### src/rtl/axi_w_pkg.sv
// Shared types for the AXI W-channel FIFO drain: beat layout, FIFO word width, check FSM states.
package axi_w_pkg;

  localparam int DATA_W = 32;
  localparam int STRB_W = 4;
  localparam int FIFO_W = DATA_W + STRB_W + 1;
  localparam int LEN_W  = 4;

  typedef struct packed {
    logic [DATA_W-1:0] data;
    logic [STRB_W-1:0] strb;
    logic              last;
  } w_beat_t;

  typedef enum logic {
    IDLE  = 1'b0,
    BURST = 1'b1
  } w_chk_state_e;

  function automatic w_beat_t unpack_word(input logic [FIFO_W-1:0] i_word);
    return w_beat_t'(i_word);
  endfunction

endpackage

### src/rtl/axi_w_fifo_drain_w_skid_buf.sv
// Two-entry beat buffer between the FIFO read port and the W channel.
// Head/tail are single-bit indices; push and pop in the same cycle leave the count unchanged.
module w_skid_buf
  import axi_w_pkg::*;
(
  input  logic       clk,
  input  logic       rst,
  input  logic       i_push,
  input  w_beat_t    i_push_beat,
  input  logic       i_pop,
  output logic [1:0] o_count,
  output w_beat_t    o_head
);

  w_beat_t    r_mem [2];
  logic       r_head;
  logic       r_tail;
  logic [1:0] r_count;

  // Storage, pointers and occupancy.
  always_ff @(posedge clk or posedge rst) begin
    if (rst) begin
      r_mem[0] <= '0;
      r_mem[1] <= '0;
      r_head   <= 1'b0;
      r_tail   <= 1'b0;
      r_count  <= 2'd0;
    end else begin
      if (i_push) begin
        r_mem[r_tail] <= i_push_beat;
        r_tail        <= ~r_tail;
      end
      if (i_pop) begin
        r_head <= ~r_head;
      end
      case ({i_push, i_pop})
        2'b10:   r_count <= r_count + 2'd1;
        2'b01:   r_count <= r_count - 2'd1;
        default: r_count <= r_count;
      endcase
    end
  end

  assign o_count = r_count;
  assign o_head  = r_mem[r_head];

endmodule

### src/rtl/axi_w_fifo_drain.sv
// Read-side drain of the AXI write-data CDC FIFO onto a W channel, through a 2-entry buffer.
// Optional burst-length / wlast checker enabled by defining W_LAST_CHECK_EN.
module axi_w_fifo_drain
  import axi_w_pkg::*;
(
  input  logic              clk,
  input  logic              rst,
  input  logic              i_fifo_not_empty,
  input  logic [FIFO_W-1:0] i_fifo_r_data,
  output logic              o_fifo_rd_en,
`ifdef W_LAST_CHECK_EN
  input  logic              i_len_valid,
  input  logic [LEN_W-1:0]  i_len,
  output logic              o_len_ready,
  output logic              o_last_err,
`endif
  input  logic              i_wready,
  output logic              o_wvalid,
  output logic [DATA_W-1:0] o_wdata,
  output logic [STRB_W-1:0] o_wstrb,
  output logic              o_wlast
);

  logic [1:0] w_count;
  w_beat_t    w_head;
  w_beat_t    w_push_beat;
  logic       w_rd_en;
  logic       w_wvalid;
  logic       w_hs;

  // Pop decision uses only the registered occupancy, so wready never reaches fifo_rd_en.
  assign w_rd_en     = i_fifo_not_empty && (w_count < 2'd2) && !rst;
  assign w_push_beat = unpack_word(i_fifo_r_data);
  assign w_hs        = w_wvalid && i_wready;

  w_skid_buf u_buf (
    .clk         (clk),
    .rst         (rst),
    .i_push      (w_rd_en),
    .i_push_beat (w_push_beat),
    .i_pop       (w_hs),
    .o_count     (w_count),
    .o_head      (w_head)
  );

`ifdef W_LAST_CHECK_EN
  w_chk_state_e     r_state;
  logic [LEN_W-1:0] r_exp_len;
  logic [LEN_W-1:0] r_beat_cnt;
  logic             r_last_err;
  logic             w_final;

  assign w_final     = (r_beat_cnt == r_exp_len);
  assign w_wvalid    = (w_count != 2'd0) && (r_state == BURST);
  assign o_len_ready = (r_state == IDLE) || (w_hs && w_final);
  assign o_last_err  = r_last_err;

  // Burst tracking: the length count, not wlast, decides where a burst ends.
  always_ff @(posedge clk or posedge rst) begin
    if (rst) begin
      r_state    <= IDLE;
      r_exp_len  <= '0;
      r_beat_cnt <= '0;
      r_last_err <= 1'b0;
    end else begin
      case (r_state)
        IDLE: begin
          if (i_len_valid) begin
            r_state    <= BURST;
            r_exp_len  <= i_len;
            r_beat_cnt <= '0;
          end
        end
        BURST: begin
          if (w_hs) begin
            if (w_head.last != w_final) begin
              r_last_err <= 1'b1;
            end
            if (w_final) begin
              r_beat_cnt <= '0;
              if (i_len_valid) begin
                r_exp_len <= i_len;
              end else begin
                r_state <= IDLE;
              end
            end else begin
              r_beat_cnt <= r_beat_cnt + LEN_W'(1);
            end
          end
        end
        default: r_state <= IDLE;
      endcase
    end
  end
`else
  assign w_wvalid = (w_count != 2'd0);
`endif

  assign o_fifo_rd_en = w_rd_en;
  assign o_wvalid     = w_wvalid;
  assign o_wdata      = w_head.data;
  assign o_wstrb      = w_head.strb;
  assign o_wlast      = w_head.last;

endmodule

### config.mk
export PLATFORM = ihp-sg13g2
export DESIGN_NAME = axi_w_fifo_drain
export DESIGN_NICKNAME = d
export VERILOG_FILES = /design/src/rtl/axi_w_pkg.sv /design/src/rtl/axi_w_fifo_drain_w_skid_buf.sv /design/src/rtl/axi_w_fifo_drain.sv
export SDC_FILE = /design/constraint.sdc
export NUM_CORES = 1
export LEC_CHECK = 0
export BUFFER_PORTS_ARGS = -buffer_cell sg13g2_buf_2
export CORE_MARGIN = 20
export CORE_UTILIZATION = 54
export DETAILED_ROUTE_END_ITERATION = 7
export PLACE_DENSITY = 0.81
export SKIP_CTS_REPAIR_TIMING = 1
export SYNTH_ARGS = -nofsm -noshare
export SYNTH_HDL_FRONTEND = slang
export SYNTH_SLANG_ARGS = --single-unit
### constraint.sdc
create_clock -name clk -period 3 [get_ports clk]
set_clock_uncertainty 0.15 [all_clocks]
set_input_delay 0.6 -clock clk [delete_from_list [all_inputs] [get_ports clk]]
set_output_delay 0.6 -clock clk [all_outputs]
set_load 0.005 [all_outputs]
### ihp-sg13g2_excerpts/config.mk
# Some lines of ihp-sg13g2/config.mk
# A value set with ?= is a default, which the design's own settings replace.
export DONT_USE_CELLS += \
sg13g2_lgcp_1 \
sg13g2_sighold \
sg13g2_slgcp_1 \
sg13g2_dfrbp_2
export IO_PLACER_V ?= Metal2
export IO_PLACER_H ?= Metal3
export MIN_ROUTING_LAYER    ?= Metal2
export MAX_ROUTING_LAYER    ?= Metal5
### ihp-sg13g2_excerpts/tech.lef
# Some lines of ihp-sg13g2/lef/sg13g2_tech.lef
LAYER Metal2
  TYPE ROUTING ;
  DIRECTION VERTICAL ;
  PITCH 0.48 ;
  WIDTH 0.20 ;
END Metal2
LAYER Metal3
  TYPE ROUTING ;
  DIRECTION HORIZONTAL ;
  PITCH 0.42 ;
  WIDTH 0.20 ;
END Metal3
LAYER Metal4
  TYPE ROUTING ;
  DIRECTION VERTICAL ;
  PITCH 0.48 ;
  WIDTH 0.20 ;
END Metal4
LAYER Metal5
  TYPE ROUTING ;
  DIRECTION HORIZONTAL ;
  PITCH 0.42 ;
  WIDTH 0.20 ;
END Metal5
# Some lines of ihp-sg13g2/lef/sg13g2_stdcell.lef
SITE CoreSite
  CLASS CORE ;
  SIZE 0.48 BY 3.78 ;
END CoreSite
### ihp-sg13g2_excerpts/setRC.tcl
# Some lines of ihp-sg13g2/setRC.tcl
# Resistance in kohm and capacitance in pF, per um of wire. Final timing uses extracted values instead.
set_layer_rc -layer Metal2 -resistance 2.53519E-03 -capacitance 1.69121E-04
set_layer_rc -layer Metal3 -resistance 1.54329E-03 -capacitance 1.82832E-04
set_layer_rc -layer Metal4 -resistance 6.31424E-04 -capacitance 1.66454E-04
set_layer_rc -layer Metal5 -resistance 6.84051E-04 -capacitance 8.57431E-05
set_wire_rc -signal -resistance 2.07259E-03 -capacitance 1.73072E-04
set_wire_rc -clock -resistance 2.48603E-03 -capacitance 1.44812E-04
### ihp-sg13g2_excerpts/cells.lib
/* An excerpt, not the whole library; the values are those that the flow read. Cells: for some kinds
   of gate, the type with the most total area after synthesis (run 1). It also covers part of the
   worst setup path after synthesis (run 1). Delay tables are given for some arcs of that path.
   Other cells, attributes and tables are omitted. */
/* ihp-sg13g2/lib/sg13g2_stdcell_typ_1p20V_25C.lib */
library (sg13g2_stdcell_typ_1p20V_25C) {
  delay_model : table_lookup;
  capacitive_load_unit (1,pf);
  leakage_power_unit : "1pW";
  time_unit : "1ns";
  voltage_unit : "1V";
  nom_temperature : 25;
  nom_voltage : 1.2;
  operating_conditions (sg13g2_stdcell_typ_1p20V_25C) {
    process : 1;
    temperature : 25;
    voltage : 1.2;
  }
  lu_table_template (TIMING_DELAY_7x7ds1) {
    variable_1 : input_net_transition;
    variable_2 : total_output_net_capacitance;
  }
  cell (sg13g2_buf_16) {
    area : 45.36;
    cell_leakage_power : 1385.39;
    pin (X) {
      direction : "output";
      function : "A";
    }
    pin (A) {
      direction : "input";
      capacitance : 0.0170499;
    }
  }
  cell (sg13g2_dfrbpq_1) {
    area : 48.9888;
    cell_leakage_power : 510.516;
    pin (Q) {
      direction : "output";
      function : "IQ";
    }
    pin (CLK) {
      direction : "input";
      capacitance : 0.00276968;
    }
    pin (D) {
      direction : "input";
      capacitance : 0.00141962;
    }
    pin (RESET_B) {
      direction : "input";
      capacitance : 0.00508666;
    }
    ff (IQ,IQN) {
      clear : "RESET_B'";
      clocked_on : "CLK";
      next_state : "D";
    }
  }
  cell (sg13g2_mux2_1) {
    area : 18.144;
    cell_leakage_power : 246.339;
    pin (X) {
      direction : "output";
      function : "(!S*A0)+(S*A1)";
    }
    pin (A0) {
      direction : "input";
      capacitance : 0.00278055;
    }
    pin (A1) {
      direction : "input";
      capacitance : 0.00288461;
    }
    pin (S) {
      direction : "input";
      capacitance : 0.00505031;
    }
  }
  cell (sg13g2_nand2b_2) {
    area : 14.5152;
    pin (Y) {
      direction : "output";
      function : "!(!A_N*B)";
      timing () {
        related_pin : "A_N";
        timing_sense : positive_unate;
        timing_type : combinational;
        cell_fall (TIMING_DELAY_7x7ds1) {
          index_1 ("0.0186, 0.0966, 0.174, 0.3294, 0.6408, 1.263, 2.5074");
          index_2 ("0.001, 0.0468, 0.078, 0.1296, 0.216, 0.36, 0.6");
          values ( \
            "0.0842136, 0.188233, 0.254974, 0.364938, 0.548765, 0.855287, 1.36588", \
            "0.122387, 0.226631, 0.293458, 0.40356, 0.587554, 0.894106, 1.40512", \
            "0.148539, 0.254066, 0.320917, 0.431082, 0.615266, 0.92166, 1.43262", \
            "0.18721, 0.295218, 0.362141, 0.472347, 0.656424, 0.963047, 1.47398", \
            "0.240283, 0.354225, 0.421262, 0.53126, 0.715459, 1.02227, 1.53309", \
            "0.305728, 0.43165, 0.497936, 0.608675, 0.79228, 1.09934, 1.60973", \
            "0.386684, 0.53154, 0.601177, 0.71073, 0.894434, 1.20021, 1.71059" \
          );
        }
      }
    }
    pin (A_N) {
      direction : "input";
      capacitance : 0.00219968;
    }
    pin (B) {
      direction : "input";
      capacitance : 0.00561566;
    }
  }
  cell (sg13g2_nor2_1) {
    area : 7.2576;
    pin (Y) {
      direction : "output";
      function : "!(A+B)";
      timing () {
        related_pin : "B";
        timing_sense : negative_unate;
        timing_type : combinational;
        cell_rise (TIMING_DELAY_7x7ds1) {
          index_1 ("0.0186, 0.0966, 0.174, 0.3294, 0.6408, 1.263, 2.5074");
          index_2 ("0.001, 0.0234, 0.039, 0.0648, 0.108, 0.18, 0.3");
          values ( \
            "0.0354437, 0.167884, 0.257977, 0.406183, 0.654438, 1.06774, 1.75696", \
            "0.0583183, 0.203188, 0.293381, 0.442158, 0.690831, 1.10461, 1.79402", \
            "0.0706742, 0.236449, 0.327929, 0.476635, 0.725244, 1.14, 1.82824", \
            "0.0875366, 0.294866, 0.395804, 0.54924, 0.798443, 1.21217, 1.90141", \
            "0.110238, 0.382659, 0.507416, 0.682432, 0.944948, 1.36212, 2.05097", \
            "0.139966, 0.503209, 0.664244, 0.885028, 1.19355, 1.64636, 2.34522", \
            "0.178398, 0.659607, 0.878351, 1.16965, 1.5666, 2.11326, 2.89652" \
          );
        }
      }
    }
    pin (A) {
      direction : "input";
      capacitance : 0.00304068;
    }
    pin (B) {
      direction : "input";
      capacitance : 0.00291906;
    }
  }
  cell (sg13g2_xor2_1) {
    area : 14.5152;
    cell_leakage_power : 184.817;
    pin (X) {
      direction : "output";
      function : "(A^B)";
    }
    pin (A) {
      direction : "input";
      capacitance : 0.00574527;
    }
    pin (B) {
      direction : "input";
      capacitance : 0.00513561;
    }
  }
}
### Cells and area after synthesis (run 1), for the excerpt's cell types

Cells by type
* dfrbpq_1: number 78, area of all instances 3821.1 µm²
* mux2_1: number 104, area of all instances 1887.0 µm²
* buf_16: number 6, area of all instances 272.2 µm²
* xor2_1: number 2, area of all instances 29.0 µm²
* nand2b_2: number 1, area of all instances 14.5 µm²
* nor2_1: number 1, area of all instances 7.3 µm²
* other types (15): number 27, area of all instances 346.5 µm²
* total: number 219, area of all instances 6377.5 µm²

### Slew, load and delay along the worst setup path after synthesis (run 1)

Ideal clock, no wire load.

* kind: input to output
* input arrival: 0.6000 ns

Arc by arc
* nand2b_2: arc A_N to Y, edges fall to fall, input slew 0.0000 ns, output load 0.0113 pF, arc delay 0.0985 ns, arrival at the output 0.6985 ns
* nor2_1: arc B to Y, edges fall to rise, input slew 0.0488 ns, output load 0.0102 pF, arc delay 0.1008 ns, arrival at the output 0.7993 ns

* arrival: 0.7993 ns
* data required time: 2.2500 ns
* path slack: 1.4507 ns

==> results.json, run 1 <==
{
  "htree_num_levels": 4,
  "synth_area_per_cell_sq_um": 29.1,
  "fin_area_sq_um": 7360,
  "drv_fanout": 1,
  "synth_cell_types": 21,
  "setup_tns_ns": 0,
  "dp_hpwl_um": 7960,
  "cts_tree": "built",
  "crit_required_ns": 2.25,
  "die_w_um": 149,
  "gp_congestion": 0.537,
  "drc": 0,
  "worst_slew_pin_slew_ns": 0.263,
  "wl_per_cell_um": 30.8,
  "io_pins": 80,
  "floorplan.die.height_um": 149,
  "vias_per_cell": 5.94,
  "grt_max_degree": 17,
  "slew-limit-headroom_pct": 89.5,
  "numCtsBuffers": 17,
  "arrival_ns": 1.35,
  "antenna_found_initial": 0,
  "finalWirelength_um": 10300,
  "fmax_mhz": 475,
  "diodes": 0,
  "p_per_area_nw_per_um2": 550,
  "clk_pin_slew_ns": 0.03,
  "start_util_pct": 55.5,
  "critPathKind": "flip-flop to output port",
  "ys_warn_count": 1,
  "cp_max_fo": 8,
  "critPathCaptureType": "output port",
  "via_count": 1984,
  "hp-class": "flip-flop to flip-flop",
  "synth_cells": 219,
  "syn_to_final_growth_pct": 15.4,
  "rrSetupSlack_ns": 1.47,
  "hold_path_depth": 1,
  "drive_gt1_share_pct": 31.1,
  "nets": 375,
  "rr_worst_depth": 4,
  "placed_area_sq_um": 6960,
  "dieArea_sq_um": 22100,
  "synthesis.area_sq_um": 6380,
  "grt_pass1_vias": 2353,
  "clkSinkCount": 78,
  "seq_area_frac_synth_pct": 59.9,
  "drt-pass1-iter-count": 4,
  "fin_cells": 334,
  "grt.total_usage_pct": 6.61,
  "timing.final.crit_share_pct": 70.1,
  "cts_root_buffer": "buf_4",
  "p_leak_nw": 318,
  "clk-insertion-delay-late_ns": 0.33,
  "tap_cells": 0,
  "fin_crit_ns": 2.10,
  "finalHoldViolations": 0,
  "clk_path_buf_depth": 2,
  "synthesis.nets": 260,
  "rsz0062_at_grt": "false",
  "finalMaxSlewViolations": 0,
  "rows": 28,
  "ant_nets": 0,
  "status": "complete, but fails checks",
  "dp_cells": 315,
  "core_sq_um": 11500,
  "start_kind": "flip-flop",
  "finalSetupViolations": 0,
  "ys_ff_latch": 78,
  "grt_pass1_wl_um": 15900,
  "maxCapViolCount": 0,
  "drt_iter0_drc": 95,
  "vdd_drop_max_uv": 3800,
  "gr-total-overflow": 0,
  "io_buffer_count": 79,
  "violations": "max-fanout violations"
}
sequential cells by signal (all words and copies together), names as in the netlist:
register and count:
u_buf.r_tail 1, u_buf.o_count 2, u_buf.r_mem 74, u_buf.r_head 1
logic make-up (layout without fill, tap and decap cells):
| logic type | after synthesis | after routing | share of synthesized area (%) |
|---|---|---|---|
| flops | 78 | 78 | 59.9 |
| xor+xnor | 3 | 3 | 0.683 |
| mux | 111 | 111 | 31.8 |
| simple gates | 11 | 11 | 1.71 |
| compound gates | 2 | 2 | 0.340 |
| buf+inv | 14 | 129 | 5.58 |
metrics by stage:
| step | power (W) | hold WS [ns] | utilization, % | setup WS (ns) |
|---|---|---|---|---|
| after floorplan | 0.00301 | 0.115 | - | 0.688 |
| after global placement | 0.00340 | 0.131 | 60.6 | 1.04 |
| after detailed placement | 0.00343 | 0.138 | 60.6 | 0.989 |
| after CTS | 0.00409 | 0.150 | 64.1 | 0.854 |
| after global routing | 0.00424 | 0.176 | 64.1 | 0.768 |
| final | 0.00405 | 0.153 | 64.1 | 0.896 |
worst paths after layout:
path / from / to
min reg2reg: u_buf.r_tail / u_buf.r_tail
max: u_buf.r_head / o_wdata[22]
min in group asynchronous: rst / u_buf.r_mem[33]
max in group asynchronous: rst / u_buf.r_mem[2]
max reg2reg: u_buf.o_count[1] / u_buf.r_mem[51]
min: u_buf.r_tail / u_buf.r_tail
Yosys cell counts:
cell | instances | area [sq um]
or3_1 | 1 | 12.7
dfrbpq_1 | 78 | 3820
xor2_1 | 2 | 29.0
mux2_2 | 7 | 140
nand2b_2 | 1 | 14.5
mux2_1 | 104 | 1890
xnor2_1 | 1 | 14.5
nand2b_1 | 2 | 18.1
nor2_1 | 1 | 7.26
a22oi_1 | 2 | 21.7
nand3b_1 | 1 | 12.7
nor2b_1 | 2 | 18.1
buf_16 | 6 | 272
buf_2 | 3 | 27.2
buf_8 | 1 | 23.6
buf_1 | 1 | 7.26
inv_1 | 2 | 10.9
nor3_1 | 1 | 9.07
nand2_1 | 1 | 7.26
buf_4 | 1 | 14.5
or2_1 | 1 | 9.07
layout make-up:
type	instances	area (sq um)
multi-input cells	127	2200
inverters	2	10.9
flip-flops and latches	78	3820
clock buffers	17	392
fillers	525	4120
repair buffers	108	927
clock inverters	2	10.9
report_power, final:
| group | internal, W | switching (W) |
|---|---|---|
| Sequential | 0.00210 | 0.000177 |
| Clock | 0.000403 | 0.000255 |
| Combinational | 0.000741 | 0.000367 |
| Total | 0.00325 | 0.000799 |
routing by layer:
layer | wire (um) | track usage [%] | part of all wire, %
Metal2 | 5300 | 15.3 | 52
Metal3 | 4950 | 11.5 | 48
Metal4 | 26 | 0 | 0.25
Metal5 | 0 | 0 | 0
worst max-delay path: stages, from the launching register on:
cell and delay (ns):
dfrbpq_1 0.25, buf_1 0.21, buf_1 0.26, mux2_1 0.22
buf_2 0.08
cells in the final DEF, fill, tap and decap left out, types with 2 or more instances in the layout:
cell type / instances
mux2_1: 104
buf_2: 79
dfrbpq_1: 78
buf_1: 29
buf_8: 16
mux2_2: 7
inv_1: 4
nor2b_1: 2
xor2_1: 2
nand2b_1: 2
a22oi_1: 2
Note: power is estimated with default switching activity, not from simulation.
==> inputs of run 2 (changes only) <==
==> constraint.sdc (replaced) <==
create_clock -name clk -period 1.96 [get_ports clk]
set_clock_uncertainty 0.15 [all_clocks]
set_input_delay 0.392 -clock clk [delete_from_list [all_inputs] [get_ports clk]]
set_output_delay 0.392 -clock clk [all_outputs]
set_load 0.005 [all_outputs]
==> run 2 against run 1 <==
  * The run still ends with max-fanout violations unresolved
  * Clock power increased by 53%
  * Flip-flop and latch count unchanged
  * Sequential power up 53%
  * Largest cell class unchanged
  * First-iteration DRC count decreased by 32%
  * Sequential share of layout area decreased by 0.48 points
==> results.json, run 2 (synthesis results as in run 1) <==
{
  "p_leak_nw": 312,
  "ff_latch_area_sq_um": 3820,
  "slew-limit-headroom_pct": 90.0,
  "grt.total_usage_pct": 6.61,
  "largest_register": "u_buf.r_mem",
  "cp_max_fo": 8,
  "status": "complete, but fails checks",
  "setup_tns_ns": 0,
  "crit_chain": "buf_2, buf_2, mux2_1, buf_2",
  "grt_max_degree": 17,
  "vdd_drop_max_uv": 8140,
  "final_cell_mix": "mux2_1, buf_2, dfrbpq_1",
  "critPathKind": "flip-flop to output port",
  "tap_cells": 0,
  "finalWirelength_um": 10000,
  "slowest_stage": "dfrbpq_1",
  "hp-class": "primary input to flip-flop",
  "htree_num_levels": 4,
  "finalHoldViolations": 0,
  "clkSinkCount": 78,
  "p_per_area_nw_per_um2": 833,
  "arrival_ns": 1.23,
  "crit_required_ns": 1.42,
  "wirelength_metal2_um": 5200,
  "die_w_um": 149,
  "syn_to_final_growth_pct": 16.5,
  "timing.final.crit_share_pct": 90.6,
  "critPathCaptureType": "output port",
  "setup_ws_ns": 0.184,
  "post-place-ws_ns": 0.394,
  "gp_congestion": 0.523,
  "crit_top_cell": "buf_2",
  "grt_pass1_wl_um": 15700,
  "clk_path_buf_depth": 2,
  "rows": 28,
  "wl_per_cell_um": 29.5,
  "fmax_mhz": 563,
  "nFillCells": 521,
  "start_kind": "flip-flop",
  "diodes": 0,
  "io_buffer_count": 79,
  "cts_root_buffer": "buf_4",
  "drt_iter0_drc": 65,
  "nets": 380,
  "cts_tree": "built",
  "largest_register_ffs": 74,
  "drive_gt1_share_pct": 33.3,
  "antenna_found_initial": 0,
  "route.metal4.wl_um": 65,
  "cp_top_family": "buffers and inverters",
  "rsz0062_at_grt": "false",
  "timing.critical_path.buf_inv": 3,
  "ant_nets": 0,
  "drt-pass1-iter-count": 4,
  "vias_per_cell": 5.89,
  "dieArea_sq_um": 22100,
  "clk_pin_slew_ns": 0.03,
  "drv_fanout": 1,
  "clk-insertion-delay-late_ns": 0.33,
  "final_common_cell": "mux2_1",
  "maxCapViolCount": 0,
  "worst_slew_pin_slew_ns": 0.250,
  "gr-total-overflow": 0,
  "wl_metal3_um": 4740,
  "dp_hpwl_um": 7950,
  "drc": 0,
  "floorplan.die.height_um": 149,
  "finalMaxSlewViolations": 0,
  "fin_crit_ns": 1.78,
  "core_sq_um": 11500,
  "violations": "max-fanout violations",
  "io_pins": 80,
  "numCtsBuffers": 17,
  "start_util_pct": 55.5,
  "cp_slowest_stage_delay_ns": 0.26,
  "finalSetupViolations": 0,
  "multi_input_area_sq_um": 2200,
  "via_count": 1997,
  "grt_pass1_vias": 2326
}
-- run 2: through the flow --
step / cell area (sq um) / std cells / hold WS (ns) / util (%) / total power (W)
global route: 7430 / 339 / 0.0758 / 64.7 / 0.00649
finish: 7430 / 339 / 0.104 / 64.7 / 0.00619
CTS: 7430 / 339 / 0.0930 / 64.7 / 0.00627
floorplan: 6380 / 219 / 0.115 / - / 0.00460
global placement: 7030 / 320 / 0.136 / 61.2 / 0.00522
detailed placement: 7030 / 320 / 0.142 / 61.2 / 0.00525
-- run 2: path summary, 6_finish.rpt --
| check | from | endpoint | slack (ns) | depth (start not counted) |
|---|---|---|---|---|
| max | u_buf.r_head | o_wstrb[3] | 0.18 | 4 |
| min | i_fifo_r_data[23] | u_buf.r_mem[60] | 0.10 | 2 |
| max reg2reg | u_buf.o_count[1] | u_buf.r_mem[41] | 0.70 | 3 |
| min reg2reg | u_buf.r_tail | u_buf.r_tail | 0.14 | 1 |
| max in group asynchronous | rst | u_buf.r_mem[28] | 1.02 | 4 |
| min in group asynchronous | rst | u_buf.r_mem[35] | 0.34 | 3 |
-- run 2: area by class of cell --
type | instances | share of cell area [%]
sequential | 78 | 51.4
multi-input combinational | 127 | 29.6
timing repair buffer | 113 | 13.4
clock buffer | 17 | 5.27
inverter | 2 | 0.171
clock inverter | 2 | 0.146
-- run 2: metal layers --
layer | share of wire (%) | up-vias | track usage [%]
Metal5 | 0 | - | 0
Metal4 | 0.65 | 0 | 0
Metal3 | 47 | 15 | 10.9
Metal2 | 52 | 886 | 16.2
Metal1 | - | 1096 | -
-- run 2: worst reg2reg max path, stage delays in order (launching register included) --
cell	delay (ns)
dfrbpq_1	0.24
or3_1	0.24
buf_1	0.28
mux2_2	0.23
-- run 2: report_power, final --
group	switching (W)	total [W]	internal, W
Clock	0.000387	0.00101	0.000618
Sequential	0.000263	0.00348	0.00322
Combinational	0.000555	0.00170	0.00115
Total	0.00121	0.00619	0.00499
==> inputs of run 3 (changes only) <==
--- a/config.mk
+++ b/config.mk
@@ -7,9 +7,10 @@
 export LEC_CHECK = 0
 export BUFFER_PORTS_ARGS = -buffer_cell sg13g2_buf_2
 export CORE_MARGIN = 20
-export CORE_UTILIZATION = 54
+export CORE_UTILIZATION = 49
 export DETAILED_ROUTE_END_ITERATION = 7
-export PLACE_DENSITY = 0.81
+export MAX_ROUTING_LAYER = Metal4
+export PLACE_DENSITY = 0.77
 export SKIP_CTS_REPAIR_TIMING = 1
 export SYNTH_ARGS = -nofsm -noshare
 export SYNTH_HDL_FRONTEND = slang
==> constraint.sdc (replaced) <==
create_clock -name clk -period 1.5 [get_ports clk]
set_clock_uncertainty 0.15 [all_clocks]
set_input_delay 0.3 -clock clk [delete_from_list [all_inputs] [get_ports clk]]
set_output_delay 0.3 -clock clk [all_outputs]
set_load 0.005 [all_outputs]
==> run 3 against run 2 <==
  * Cell area rose by 5.5%
  * Via count rose by 2.4%
  * Critical path type unchanged
  * Highest routed layer unchanged
  * Wire length rose by 7.7%
  * Setup slack got worse by 0.17 ns
  * The flow still finishes with violations (max-fanout violations)
  * Flip-flop and latch count did not move
  * Worst hold slack got worse by 0.087 ns
  * Register-to-register slack got worse by 0.35 ns
  * Critical path depth fell by 1
  * Non-clock buffer count rose by 22
  * Die area rose by 7.4%
  * Cell count rose by 6.5%
==> results.json, run 3 (synthesis results as in run 1) <==
{
  "slowest_stage": "dfrbpq_2",
  "fin_crit_ns": 1.49,
  "p_int_w": 0.00659,
  "wl_per_cell_um": 29.9,
  "crit_chain": "buf_4, mux2_1, buf_2",
  "hp-start": "i_fifo_r_data[22]",
  "gr-total-overflow": 0,
  "rows": 29,
  "drv_fanout": 1,
  "grt_pass1_vias": 2399,
  "finalWirelength_um": 10800,
  "io_buffer_count": 79,
  "grt_max_degree": 17,
  "via_count": 2044,
  "tap_cells": 0,
  "io_pins": 80,
  "nFillCells": 563,
  "diodes": 0,
  "drive_gt1_share_pct": 34.3,
  "antenna_found_initial": 0,
  "clk_pin_slew_ns": 0.03,
  "rr_worst_depth": 4,
  "switchingPower_w": 0.00163,
  "worstReg2RegEnd": "u_buf.r_mem[17]",
  "rsz0062_at_grt": "true",
  "total_power_w": 0.00821,
  "final_common_cell": "mux2_1",
  "p_per_area_nw_per_um2": 1050,
  "floorplan.die.height_um": 154,
  "timing.final.crit_share_pct": 99.2,
  "sw_frac_of_total_pct": 19.8,
  "numCtsBuffers": 17,
  "dieArea_sq_um": 23700,
  "largest_register": "u_buf.r_mem",
  "vdd_drop_max_uv": 8590,
  "dp_hpwl_um": 8130,
  "drt-pass1-iter-count": 4,
  "grt_pass1_wl_um": 16300,
  "critPathCaptureType": "output port",
  "seqPwrFrac_pct": 55.7,
  "clk-insertion-delay-late_ns": 0.33,
  "violations": "max-fanout violations",
  "fmax_mhz": 672,
  "core_sq_um": 12500,
  "vias_per_cell": 5.66,
  "ff_latch_area_sq_um": 3820,
  "status": "complete, but fails checks",
  "maxCapViolCount": 0,
  "min_to": "u_buf.r_mem[22]",
  "cp_max_fo": 8,
  "nets": 402,
  "largest_register_ffs": 74,
  "p_leak_nw": 360,
  "finalSetupViolations": 0,
  "crit_required_ns": 1.05,
  "htree_num_levels": 4,
  "clkSinkCount": 78,
  "multi_input_area_sq_um": 2200,
  "cp_slowest_stage_delay_ns": 0.26,
  "hp-class": "primary input to flip-flop",
  "clockPowerShare_pct": 16.1,
  "hold_path_depth": 2,
  "gp_congestion": 0.648,
  "arrival_ns": 1.04,
  "start_util_pct": 51.1,
  "grt.total_usage_pct": 8.79,
  "start_kind": "flip-flop",
  "die_w_um": 154,
  "worst_slew_pin_slew_ns": 0.231,
  "slew-limit-headroom_pct": 90.8,
  "critPathKind": "flip-flop to output port",
  "clk_path_buf_depth": 2,
  "final_cell_mix": "mux2_1, buf_2, dfrbpq_1",
  "finalHoldViolations": 0,
  "rrSetupSlack_ns": 0.35,
  "syn_to_final_growth_pct": 23.0,
  "drc": 0,
  "drt_iter0_drc": 82,
  "final_core_util_pct": 62.9,
  "ant_nets": 0,
  "finalMaxSlewViolations": 0,
  "cts_root_buffer": "buf_4",
  "p_comb_share_pct": 28.2,
  "reg2reg_from": "u_buf.o_count[1]",
  "cts_tree": "built"
}
[run 3: cell types whose count changed in the layout (fill, tap and decap cells not counted), sizes merged]
cell / previous run / this run
dlygate4sd3: 0 / 21
buf: 130 / 131
[run 3: worst max-delay path, delay by kind of cell, from the launching register on]
| family | cells | cell delay [ns] |
|---|---|---|
| DFF | 1 | 0.26 |
| buffers and inverters | 2 | 0.26 |
| muxes | 1 | 0.19 |
[run 3: final cells by class]
type	count	share of cell area, %
sequential	78	48.7
multi-input combinational	127	28.1
timing repair buffer	135	17.9
clock buffer	17	5.00
inverter	2	0.162
clock inverter	2	0.139
[run 3: worst max-delay path by stage]
stage,endpoint,startpoint
after floorplan,u_buf.o_count[0],rst
after global placement,u_buf.r_mem[11],i_fifo_not_empty
after detailed placement,u_buf.r_mem[13],i_fifo_not_empty
after CTS,o_wdata[24],u_buf.r_head
after global routing,o_wdata[24],u_buf.r_head
final,o_wdata[24],u_buf.r_head
[run 3: layer usage]
layer	track usage [%]	vias to the layer above	part of all wire, %	routed length (um)
Metal1	-	1127	-	-
Metal2	15.3	911	54	5850
Metal3	10.5	6	45	4900
Metal4	0	0	0.23	25
Metal5	-	-	0	0
[run 3: stage by stage]
step                worst slack, ns  std cells  cell area, sq um  TNS [ns]  hold WS [ns]
global placement              0.153        321              7070         0         0.131
floorplan                     0.164        219              6380         0         0.115
global route                -0.0516        361              7840     -1.03      0.000856
detailed placement            0.131        321              7070         0         0.135
CTS                          -0.207        340              7470     -4.96       0.00154
finish                       0.0120        361              7840         0        0.0176
[run 3: power groups by stage]
stage / Clock [W] / Combinational (W) / Sequential, W
after floorplan: 0 / 0.00156 / 0.00445
after global placement: 0 / 0.00224 / 0.00458
after detailed placement: 0 / 0.00228 / 0.00460
after CTS: 0.00134 / 0.00229 / 0.00458
after global routing: 0.00142 / 0.00253 / 0.00466
final: 0.00132 / 0.00232 / 0.00457
